### src/rtl/output_display.sv
// output_display
//   Converts an 18-bit binary word to six decimal digits by double-dabble and
//   drives six active-low seven-segment displays.
//   A CPU output instruction holds input_enable high. The block stalls the CPU
//   through halt_from_output until the conversion reaches its final cycle.
//
//   Ports
//     clock            sole clock, rising edge
//     reset            asynchronous, active-low
//     input_enable     output-instruction strobe, level-held
//     value[17:0]      word to display, sampled when a conversion starts
//     halt_from_output CPU stall request (combinational)
//     digit0..digit5   segment codes, digit0 least significant, bit0=a .. bit6=g
//
//   state | meaning
//   IDLE  | waiting for input_enable; the displays hold the last result
//   SHIFT | one double-dabble step per cycle, 18 cycles in total
//   DONE  | conversion complete; halt released; displays load on exit
module output_display #(
  parameter bit BLANK_LEADING = 1'b1
) (
  input  logic        clock,
  input  logic        reset,
  input  logic        input_enable,
  input  logic [17:0] value,
  output logic        halt_from_output,
  output logic [6:0]  digit0,
  output logic [6:0]  digit1,
  output logic [6:0]  digit2,
  output logic [6:0]  digit3,
  output logic [6:0]  digit4,
  output logic [6:0]  digit5
);

  localparam logic [6:0] SEG_BLANK = 7'b1111111;
  localparam logic [6:0] SEG_ZERO  = 7'b1000000;
  localparam logic [4:0] N_BITS    = 5'd18;

  typedef enum logic [1:0] {IDLE, SHIFT, DONE} state_t;

  state_t            state_q, state_d;
  logic [17:0]       shift_q, shift_d;
  logic [23:0]       bcd_q, bcd_d;
  logic [4:0]        cnt_q, cnt_d;
  logic [5:0][6:0]   disp_q, disp_d;

  logic [23:0]       bcd_adj;
  logic [5:0][6:0]   seg_new;
  logic              lead_zero;
  logic [3:0]        nib;

  function automatic logic [6:0] seg7(input logic [3:0] n);
    logic [6:0] s;
    case (n)
      4'd0:    s = 7'b1000000;
      4'd1:    s = 7'b1111001;
      4'd2:    s = 7'b0100100;
      4'd3:    s = 7'b0110000;
      4'd4:    s = 7'b0011001;
      4'd5:    s = 7'b0010010;
      4'd6:    s = 7'b0000010;
      4'd7:    s = 7'b1111000;
      4'd8:    s = 7'b0000000;
      4'd9:    s = 7'b0010000;
      default: s = SEG_BLANK;
    endcase
    return s;
  endfunction

  // Add-3 correction applied to every nibble before the shift.
  always_comb begin
    bcd_adj = bcd_q;
    for (int i = 0; i < 6; i++) begin
      if (bcd_q[4*i +: 4] >= 4'd5) begin
        bcd_adj[4*i +: 4] = bcd_q[4*i +: 4] + 4'd3;
      end
    end
  end

  // Segment codes for the finished result. Scanning from the top digit down,
  // zeros stay blank until the first non-zero digit; digit0 always shows.
  always_comb begin
    seg_new   = '0;
    lead_zero = 1'b1;
    nib       = 4'd0;
    for (int i = 5; i >= 0; i--) begin
      nib = bcd_q[4*i +: 4];
      if (BLANK_LEADING && (i != 0) && lead_zero && (nib == 4'd0)) begin
        seg_new[i] = SEG_BLANK;
      end else begin
        seg_new[i] = seg7(nib);
        lead_zero  = 1'b0;
      end
    end
  end

  always_comb begin
    state_d = state_q;
    shift_d = shift_q;
    bcd_d   = bcd_q;
    cnt_d   = cnt_q;
    disp_d  = disp_q;
    case (state_q)
      IDLE: begin
        if (input_enable) begin
          shift_d = value;
          bcd_d   = '0;
          cnt_d   = N_BITS;
          state_d = SHIFT;
        end
      end
      SHIFT: begin
        // {bcd, shift} << 1 after correction; the top BCD bit cannot be set
        // for an 18-bit input, so dropping it loses nothing.
        bcd_d   = {bcd_adj[22:0], shift_q[17]};
        shift_d = {shift_q[16:0], 1'b0};
        cnt_d   = cnt_q - 5'd1;
        if (cnt_q == 5'd1) begin
          state_d = DONE;
        end
      end
      DONE: begin
        disp_d  = seg_new;
        state_d = IDLE;
      end
      default: state_d = IDLE;
    endcase
  end

  always_ff @(posedge clock or negedge reset) begin
    if (!reset) begin
      state_q <= IDLE;
      shift_q <= '0;
      bcd_q   <= '0;
      cnt_q   <= '0;
      disp_q  <= {SEG_BLANK, SEG_BLANK, SEG_BLANK, SEG_BLANK, SEG_BLANK, SEG_ZERO};
    end else begin
      state_q <= state_d;
      shift_q <= shift_d;
      bcd_q   <= bcd_d;
      cnt_q   <= cnt_d;
      disp_q  <= disp_d;
    end
  end

  // Gated by reset so the CPU is never stalled while the block is held in reset.
  assign halt_from_output = reset & input_enable & (state_q != DONE);

  assign digit0 = disp_q[0];
  assign digit1 = disp_q[1];
  assign digit2 = disp_q[2];
  assign digit3 = disp_q[3];
  assign digit4 = disp_q[4];
  assign digit5 = disp_q[5];

endmodule

### config.mk
export PLATFORM = asap7
export DESIGN_NAME = output_display
export DESIGN_NICKNAME = d
export VERILOG_FILES = /design/src/rtl/output_display.sv
export SDC_FILE = /design/constraint.sdc
export NUM_CORES = 1
export LEC_CHECK = 0
export BUFFER_PORTS_ARGS = -buffer_cell BUFx2_ASAP7_75t_R
export CAP_MARGIN = 15
export CORE_MARGIN = 1.5
export CORE_UTILIZATION = 39
export CORNER = TC
export DETAILED_ROUTE_END_ITERATION = 7
export GPL_TIMING_DRIVEN = 0
export PLACE_DENSITY = 0.67
export SYNTH_ARGS = -nofsm -noshare
export SYNTH_HDL_FRONTEND = slang
export SYNTH_SLANG_ARGS = --single-unit
### constraint.sdc
# times in ps, capacitances in fF
create_clock -name clock -period 240 [get_ports clock]
set_clock_uncertainty 15 [all_clocks]
set_input_delay 24 -clock clock [delete_from_list [all_inputs] [get_ports clock]]
set_output_delay 24 -clock clock [all_outputs]
set_load 1 [all_outputs]
==> out/results.ini, run 1 <==
[placement]
port_buffers = 63
gp_congestion = 0.564
pre_cts_ws_ps = -35.9
post-place-cells = 840
hpwl_mm = 1.27

[global_route]
grt_pass1_wl_mm = 2.93
overflow = 0
track_usage_pct = 7.36
grt_pass1_vias = 5765
grt_max_degree = 44

[synth]
yosysMostFrequentCell = DFFASRHQNx1
netlist_top_cells_area = DFFASRHQNx1, AO21x1, OAI22x1, AOI22x1, INVx1
synthArstFlopShare_pct = 100
synthCells = 581
synth_common_cells = DFFASRHQNx1, AO21x1, INVx1, BUFx2, OA21x2
seq_area_frac_synth_pct = 42.8
avgSynthCellArea_um2 = 0.139
yosys_register_bits = 91
ys.flop_type = DFFASRHQNx1
synth_top_area_share_pct = 42.8
ys_types = 37
synth.cell_area_um2 = 80.7
yosysWarnings = 1
synth_largest_area_cell = DFFASRHQNx1

[route]
routedWlPerCell_um = 2.03
num_vias = 6590
postRouteAntennaNets = 0
wirelength_mm = 1.91
drcViolationCount = 0
drtIter0Drc = 161
vias_per_cell = 7.00
dr.pass1.iters = 4

[setup_path]
critical_path_arrival_ps = 239
reg2reg_depth = 8
crit_top_cell = BUFx6f
cp_slowest_cell = DFFASRHQNx1
path_cells = BUFx6f -> NAND2x2 -> BUFx6f -> AND3x1 -> BUFx3
cp-end-kind = primary output
worstSetupPathType = flop to primary output
required_ps = 201
critPathLaunchType = flop
cp_slowest_stage_delay_ps = 63
cp_max_fo = 6

[sta]
setup_violations = 76
clock.fmax_mhz = 3600
period_share_pct = 116
drv_slew = 0
holdWs_ps = 6.91
fin_setup_tns_ps = -1031
hold_viol_final = 0
slew_headroom_pct = 77.0
worstMarginPinSlew_ps = 73.5
fin_crit_ps = 278
fin_ws_ps = -37.8
rsz0062_at_grt = true

[cts]
ctsHtreeMaxLevel = 3
cts.sinks = 91
clk_latency_ps = 66
cts.path.max_buffers = 2
cts_made_buffers = 9
clk_pin_slew_worst_paths_ps = 28
cts_root_buf = BUFx4
cts_tree = built

[power]
power.leakage_nw = 87.3
p_total_w = 0.00277
p_per_area_mw_per_mm2 = 26400
peakVddDrop_v = 0.00661

[layout]
drive_gt1_share_pct = 37.3
diodes = 0
final_cells = 941
fillerInstances = 1004
nNetsFinal = 854
syn2layout_area_growth_pct = 29.9

[floorplanning]
dieArea_um2 = 302
start_util_pct = 40.0
core_area_um2 = 202
rows = 52
die_x_um = 17.4
ios = 64
die-height_um = 17.4

[run_status]
violations = negative setup slack
outcome = complete, but fails checks

[worst_hold_path]
hold_class = input port to asynchronous set/reset pin

[job]
max-cap-violations = 0

where the power goes:
part / internal (W) / leakage, nW / switching [W]
logic: 0.000877 / 71.3 / 0.000825
clock network: 0.000113 / 1.93 / 0.000147
registers: 0.000639 / 14.1 / 0.000166
timing repair:
item / in CTS / in global routing
setup buffers: 22 / 16
setup endpoints to repair: 67 / 78
pin swaps: 11 / 16
resized for setup: 43 / 37
gates cloned: 2 / 6
hold endpoints to repair: 109 / 0
hold buffers: 43 / 0
logic make-up (layout without fill, tap and decap cells):
kind of cell	after synthesis	after routing	synth area share, %
buffers and inverters	125	289	9.05
AO/OA/AOI/OAI	220	220	30.6
XOR/XNOR	10	10	1.99
flip-flops	91	91	42.8
AND/OR/NAND/NOR	131	133	15.1
other	1	91	0.0542
adder cells (fa/ha/maj)	3	3	0.488
state kept, by name, summed over array words and instances, names as in the netlist:
register / cells
digit1: 7
cnt_q: 5
digit3: 7
state_q: 2
digit0: 7
bcd_q: 24
digit2: 7
shift_q: 18
digit4: 7
digit5: 7
worst paths after layout:
check	slack [ps]	end	startpoint
worst max-delay path	-38	halt_from_output	state_q[0]
worst min-delay path	7	bcd_q[5]	reset
worst max register to register	-27	bcd_q[8]	state_q[1]
worst min register to register	41	digit2[0]	digit2[0]
max in group asynchronous	140	digit4[0]	reset
min in group clock	9	shift_q[0]	input_enable
placed cells by master, fill, tap and decap left out, drive strengths merged, types with 4 or more instances in the layout:
master     netlist  layout
NOR2            26      26
OAI21           14      14
INV             74      75
AO32            15      15
OA211           13      13
OR2             10      10
AND3            22      22
AOI22           22      22
OAI22           23      23
OR3             12      12
DFFASRHQN       91      91
AND2            17      19
AND4            14      14
XNOR2            6       6
OA21            29      29
AOI21           17      17
TIEHI            1      91
AO21            80      80
NAND2           24      24
BUF             51     214
XOR2             4       4
area by class of cell:
type / instances / area [um2] / share of cell area (%)
Sequential cell: 91 / 34.5 / 32.9
Tap cell: 104 / 3.03 / 2.89
Timing Repair Buffer: 152 / 13.4 / 12.8
Buffer: 48 / 5.25 / 5.01
Clock buffer: 14 / 1.52 / 1.45
Multi-Input combinational cell: 366 / 39.6 / 37.8
Inverter: 74 / 3.32 / 3.17
Clock inverter: 1 / 0.0875 / 0.0835
Tie cell: 91 / 3.98 / 3.80
metrics by stage:
step	utilization [%]	cell area (um2)
6_report	52.0	105
5_1_grt	52.0	105
4_1_cts	50.1	101
3_5_place_dp	46.2	93.2
3_3_place_gp	45.8	92.3
2_1_floorplan	-	84.7
routing by layer:
metal / global-route usage [%] / vias up / share of wire (%) / wire length [um]
M7: 0 / - / 0 / 0
M6: 0 / 0 / 0 / 0
M5: 1.09 / 0 / 1.2 / 23
M4: 2.02 / 36 / 9.7 / 186
M3: 14.7 / 417 / 51 / 973
M2: 18.0 / 3708 / 38 / 729
M1: - / 2429 / - / -
critical path: cells and delay by family, from the launching register on:
family	cells	cell delay, ps
buffers and inverters	3	65
flip-flops	1	63
AND/OR/NAND/NOR	2	42
Power figures use the tool's default switching activity.
==> run 2, diff against run 1 <==
--- a/config.mk
+++ b/config.mk
@@ -13,6 +13,8 @@
 export DETAILED_ROUTE_END_ITERATION = 7
 export GPL_TIMING_DRIVEN = 0
 export PLACE_DENSITY = 0.67
+export RECOVER_POWER = 25
+export SETUP_SLACK_MARGIN = 5.0
 export SYNTH_ARGS = -nofsm -noshare
 export SYNTH_HDL_FRONTEND = slang
 export SYNTH_SLANG_ARGS = --single-unit
==> out/results.ini, run 2 (synthesis results as in run 1) <==
[run_status]
outcome = complete, but fails checks
violations = negative setup slack

[global_route]
grt_pass1_wl_mm = 2.97  ; +1.3%
grt_max_degree = 43  ; -2.3%
overflow = 0  ; unchanged
grt_pass1_vias = 5845  ; +1.4%
track_usage_pct = 7.53  ; +0.17 points

[layout]
nNetsFinal = 853  ; -0.12%
top_register = bcd_q
drive_gt1_share_pct = 37.4  ; +0.16 points
largestRegisters = bcd_q (24), shift_q (18)
final_core_utilization_pct = 52.3  ; +0.31 points
syn2layout_area_growth_pct = 30.6
largest_reg_flops = 24  ; unchanged
layout_common_cells = BUFx2, DFFASRHQNx1, TIEHIx1, AO21x1, INVx1
diodes = 0  ; unchanged
final_common_cell = BUFx2
fillerInstances = 1010  ; +0.60%

[floorplanning]
start_util_pct = 40.0  ; unchanged
dieArea_um2 = 302  ; unchanged
die-height_um = 17.4  ; unchanged
core_area_um2 = 202  ; unchanged
die_x_um = 17.4  ; unchanged
ios = 64  ; unchanged
rows = 52  ; unchanged

[sta]
fin_setup_tns_ps = -1304  ; -273 ps
period_share_pct = 114  ; -1.5 points
setup_violations = 80  ; +5.3%
fin_crit_ps = 274  ; -3.58 ps
worstMarginPinSlew_ps = 134  ; +60.7 ps
hold_viol_final = 0  ; unchanged
holdWs_ps = 10.0  ; +3.13 ps
rsz0062_at_grt = true
fin_ws_ps = -34.2  ; +3.58 ps
clock.fmax_mhz = 3650  ; +1.3%
drv_slew = 0  ; unchanged
slew_headroom_pct = 58.1  ; -19 points

[placement]
port_buffers = 63  ; unchanged
gp_congestion = 0.570  ; +1.0%
hpwl_mm = 1.27  ; +0.47%

[power]
power.leakage_nw = 89.3  ; +2.3%
peakVddDrop_v = 0.00639  ; -3.3%
power.internal_w = 0.00162  ; -0.84%
power_frac_clock_pct = 9.4  ; about the same
power.share.combinational_pct = 61.3  ; -0.2 points
pwr-share-seq_pct = 29.3  ; +0.2 points
sw_frac_of_total_pct = 41.2  ; +0.10 points
switching_power_w = 0.00113  ; -0.43%
p_per_area_mw_per_mm2 = 26100  ; -1.3%

[setup_path]
crit_family = buffers and inverters
critical_path_arrival_ps = 235  ; -4 ps
required_ps = 201  ; about the same
critPathBufInv = 4  ; +1
crit_top_cell = BUFx3
path_cells = BUFx3 -> INVx4 -> NAND2x2 -> BUFx6f -> AND3x1 -> BUFx3
cp_max_fo = 2  ; -4
worstSetupPathType = flop to primary output
cp_slowest_cell = DFFASRHQNx1
cp_slowest_stage_delay_ps = 60  ; -3 ps
critPathLaunchType = flop
cp-end-kind = primary output

[route]
num_vias = 6451  ; -2.1%
drtIter0Drc = 159  ; -1.2%
vias_per_cell = 6.86  ; -2.0%
drcViolationCount = 0  ; unchanged
routedWlPerCell_um = 2.02  ; -0.47%
wirelength_mm = 1.90  ; -0.57%
wirelength_m2_um = 702  ; -3.7%
routed-wl-m3_um = 987  ; +1.4%
dr.pass1.iters = 4  ; unchanged
postRouteAntennaNets = 0  ; unchanged
dr_wl_m4_um = 183  ; -1.6%

[cts]
cts.path.max_buffers = 2  ; unchanged
cts_root_buf = BUFx4
clk_pin_slew_worst_paths_ps = 26  ; -2 ps
ctsHtreeMaxLevel = 3  ; unchanged
cts_made_buffers = 9  ; unchanged
cts.sinks = 91  ; unchanged
clk_latency_ps = 66  ; about the same
cts_tree = built

[worst_hold_path]
hold_class = input port to flop

[job]
max-cap-violations = 0  ; unchanged

-- run 2: path summary, 6_finish.rpt --
path                       cells past startpoint    startpoint               end  slack (ps)
max in group asynchronous                      5         reset         digit2[3]         119
setup / recovery                               6    state_q[1]  halt_from_output         -34
setup reg to reg                               8    state_q[1]         digit3[1]         -31
min in group asynchronous                      4         reset         digit0[3]          15
hold / removal                                 4  input_enable        shift_q[0]          10
hold reg to reg                                1     digit2[2]         digit2[2]          41
-- run 2: area by class of cell --
class	count	area [um2]	share of cell area, %
Inverter	74	3.37	3.20
Tie cell	91	3.98	3.78
Clock inverter	1	0.0875	0.0830
Buffer	47	5.29	5.02
Tap cell	104	3.03	2.88
Timing Repair Buffer	154	14.2	13.5
Sequential cell	91	34.5	32.7
Clock buffer	14	1.52	1.44
Multi-Input combinational cell	364	39.4	37.4
-- run 2: through the flow --
step                total power (W)  cell area (um2)  worst slack (ps)  std cells
floorplan                   0.00204             84.8             -13.6        671
global placement            0.00228             92.4              -135        838
detailed placement          0.00230             93.2             -34.6        840
CTS                         0.00270              104             -35.3        928
global route                0.00285              105             -44.4        940
finish                      0.00275              105             -34.2        940
-- run 2: per-layer routing --
layer	share of wire [%]	vias to the layer above	global-route usage, %
M7	0	-	0
M6	0	0	0
M5	1.5	0	1.33
M4	9.6	38	2.04
M3	52	386	16.1
M2	37	3603	17.0
M1	-	2424	-
-- run 2: repair_timing --
action	in CTS	in global routing
hold buffers	43	0
endpoints found under the setup margin	77	87
gates resized for setup	86	24
pin swaps	36	29
cloned	7	1
endpoints found under the hold margin	61	0
setup buffers	25	14
-- run 2: worst reg2reg max path, stage delays in order (launching register included) --
cell,delay [ps]
DFFASRHQNx1,60
BUFx3,24
INVx4,9
BUFx3,18
BUFx6f,17
AND2x4,23
BUFx6f,21
OA211x2,47
AOI22x1,18
-- run 2: power groups by stage --
stage | combinational (W) | sequential, W | clock [W]
global route | 0.00175 | 0.000818 | 0.000276
finish | 0.00168 | 0.000806 | 0.000258
CTS | 0.00163 | 0.000806 | 0.000262
detailed placement | 0.00148 | 0.000825 | 0
floorplan | 0.00124 | 0.000802 | 0
global placement | 0.00145 | 0.000823 | 0
==> run 3, diff against run 2 <==
--- a/config.mk
+++ b/config.mk
@@ -7,12 +7,13 @@
 export LEC_CHECK = 0
 export BUFFER_PORTS_ARGS = -buffer_cell BUFx2_ASAP7_75t_R
 export CAP_MARGIN = 15
-export CORE_MARGIN = 1.5
+export CORE_MARGIN = 2
 export CORE_UTILIZATION = 39
 export CORNER = TC
+export CTS_BUF_LIST = BUFx8_ASAP7_75t_R BUFx16f_ASAP7_75t_R
 export DETAILED_ROUTE_END_ITERATION = 7
 export GPL_TIMING_DRIVEN = 0
-export PLACE_DENSITY = 0.67
+export PLACE_DENSITY = 0.65
 export RECOVER_POWER = 25
 export SETUP_SLACK_MARGIN = 5.0
 export SYNTH_ARGS = -nofsm -noshare
==> constraint.sdc (replaced) <==
# times in ps, capacitances in fF
create_clock -name clock -period 340 [get_ports clock]
set_clock_uncertainty 15 [all_clocks]
set_input_delay 34 -clock clock [delete_from_list [all_inputs] [get_ports clock]]
set_output_delay 34 -clock clock [all_outputs]
set_load 1 [all_outputs]
==> out/results.ini, run 3 (synthesis results as in run 1) <==
[sta]
fin_crit_ps = 321
setup_violations = 0  ; -100%
period_share_pct = 94.5
rsz0062_at_grt = false
worstMarginPinSlew_ps = 148  ; +14.1 ps
holdWs_ps = 2.80  ; -7.24 ps
clock.fmax_mhz = 3110
drv_slew = 0  ; unchanged
hold_viol_final = 0  ; unchanged
slew_headroom_pct = 53.7  ; -4.4 points

[setup_path]
cp-end-kind = primary output
r2r_slack_ps = 72  ; +104 ps
cp_max_fo = 10  ; +8
cp_slowest_cell = DFFASRHQNx1
crit_top_cell = BUFx3
critPathLaunchType = flop
endpoint = halt_from_output
r2r_start = bcd_q[22]
path_cells = BUFx3 -> INVx2 -> NAND2x2 -> BUFx3 -> AND3x1 -> BUFx2
cp_slowest_stage_delay_ps = 56  ; -4 ps
critical_path_arrival_ps = 272  ; +37 ps
startpoint = state_q[1]
critPathBufInv = 4  ; unchanged
worstSetupPathType = flop to primary output
timing.rr.end = digit1[4]
cp.depth = 6  ; unchanged
required_ps = 291  ; +90 ps
reg2reg_depth = 5  ; -3
crit_family = buffers and inverters

[layout]
nNetsFinal = 779  ; -8.7%
top_register = bcd_q
largestRegisters = bcd_q (24), shift_q (18)
drive_gt1_share_pct = 30.2  ; -7.3 points
fillerInstances = 1027  ; +1.7%
final_common_cell = BUFx2
largest_reg_flops = 24  ; unchanged
multi_input_area_um2 = 38.9  ; -1.4%
layout_common_cells = BUFx2, DFFASRHQNx1, TIEHIx1, AO21x1, INVx1
seq_area_um2 = 34.5  ; unchanged
final_core_utilization_pct = 47.7  ; -4.5 points
diodes = 0  ; unchanged
syn2layout_area_growth_pct = 18.8

[cts]
ctsHtreeMaxLevel = 3  ; unchanged
cts_tree = built
cts_setup_buffers = 0  ; -100%
cts_made_buffers = 9  ; unchanged
cts.path.max_buffers = 2  ; unchanged
clk_pin_slew_worst_paths_ps = 18  ; -8 ps
clk_latency_ps = 55  ; -11 ps
cts.sinks = 91  ; unchanged
cts_root_buf = BUFx8

[floorplanning]
dieArea_um2 = 338  ; +12%
ios = 64  ; unchanged
die_x_um = 18.4  ; +5.8%
die-height_um = 18.4  ; +5.8%
start_util_pct = 40.2  ; +0.15 points
core_area_um2 = 201  ; -0.38%
rows = 52  ; unchanged

[power]
power.leakage_nw = 69.9  ; -22%
power.internal_w = 0.00107  ; -34%
peakVddDrop_v = 0.00472  ; -26%
pwr-share-seq_pct = 31.2  ; +1.9 points
switching_power_w = 0.000766  ; -32%
p_total_w = 0.00184  ; -33%
p_per_area_mw_per_mm2 = 19200  ; -26%
power_frac_clock_pct = 11.8  ; +2.4 points
sw_frac_of_total_pct = 41.6  ; +0.42 points
power.share.combinational_pct = 57.0  ; -4.3 points

[global_route]
grt_pass1_wl_mm = 2.87  ; -3.4%
track_usage_pct = 6.37  ; -1.2 points
grt_pass1_vias = 5498  ; -5.9%
overflow = 0  ; unchanged
grt_max_degree = 35  ; -19%

[route]
wirelength_mm = 1.80  ; -5.6%
drcViolationCount = 0  ; unchanged
num_vias = 5981  ; -7.3%
drtIter0Drc = 216  ; +36%
vias_per_cell = 6.91  ; +0.64%
routedWlPerCell_um = 2.08  ; +2.5%
postRouteAntennaNets = 0  ; unchanged
dr.pass1.iters = 4  ; unchanged

[placement]
port_buffers = 63  ; unchanged
gp_congestion = 0.548  ; -3.7%
hpwl_mm = 1.31  ; +2.9%

[run_status]
outcome = finished clean

[worst_hold_path]
hold_class = input port to flop
hold_depth = 3  ; -1

[job]
max-cap-violations = 0  ; unchanged

## run 3: cell types whose count changed in the layout (fill, tap and decap cells not counted), sizes merged
| cell | change |
|---|---|
| BUF | -77 |
| INV | +3 |
## run 3: how the worst min path moves through the flow
stage	from	slack [ps]	end
5_1_grt	value[3]	0.4	shift_q[3]
3_5_place_dp	reset	41	digit0[3]
3_3_place_gp	digit5[0]	42	digit5[0]
2_1_floorplan	reset	-8	digit0[6]
6_report	value[11]	3	shift_q[11]
4_1_cts	value[6]	0.03	shift_q[6]
## run 3: what timing repair did
| item | 4_1_cts | 5_1_grt |
|---|---|---|
| gates resized for setup | 1 | 0 |
| hold buffers | 6 | 5 |
| setup endpoints to repair | 1 | 0 |
| endpoints found under the hold margin | 31 | 5 |
## run 3: area by class of cell
cell class	instances	share of cell area, %
timing repair buffer	76	6.29
inverter	74	3.42
clock inverter	4	0.228
buffer	51	4.20
multi-input combinational	364	40.6
tie	91	4.15
tap	104	3.16
sequential	91	36.0
clock buffer	11	2.01
## run 3: layer usage
| layer | wire length [um] | vias to the layer above | part of all wire (%) | global-route usage, % |
|---|---|---|---|---|
| M7 | 0 | - | 0 | 0 |
| M6 | 0 | 0 | 0 | 0 |
| M5 | 24 | 0 | 1.3 | 1.12 |
| M4 | 151 | 34 | 8.4 | 1.95 |
| M3 | 899 | 333 | 50 | 12.8 |
| M2 | 721 | 3338 | 40 | 15.0 |
| M1 | - | 2276 | - | - |
## run 3: power by group through the flow
| stage | registers, W | clock network (W) | logic (W) |
|---|---|---|---|
| after global placement | 0.000580 | 0 | 0.00103 |
| after floorplan | 0.000566 | 0 | 0.000873 |
| final | 0.000574 | 0.000218 | 0.00105 |
| after detailed placement | 0.000582 | 0 | 0.00104 |
| after global routing | 0.000584 | 0.000232 | 0.00110 |
| after CTS | 0.000574 | 0.000222 | 0.00105 |
## run 3: per-stage QoR
stage	worst slack [ps]	setup TNS [ps]	instances	cell area (um2)
after detailed placement	57.5	0	840	92.9
after global routing	7.87	0	866	95.9
after CTS	14.5	0	861	95.5
after global placement	-54.5	-54.5	838	92.2
after floorplan	86.3	0	671	84.6
final	18.6	0	866	95.9
## run 3: worst reg2reg max path, delay by kind of cell, from the launching register on
kind | cells | stage delay, ps
simple gates | 3 | 119
compound gates | 1 | 17
flops | 1 | 75
buf+inv | 1 | 23
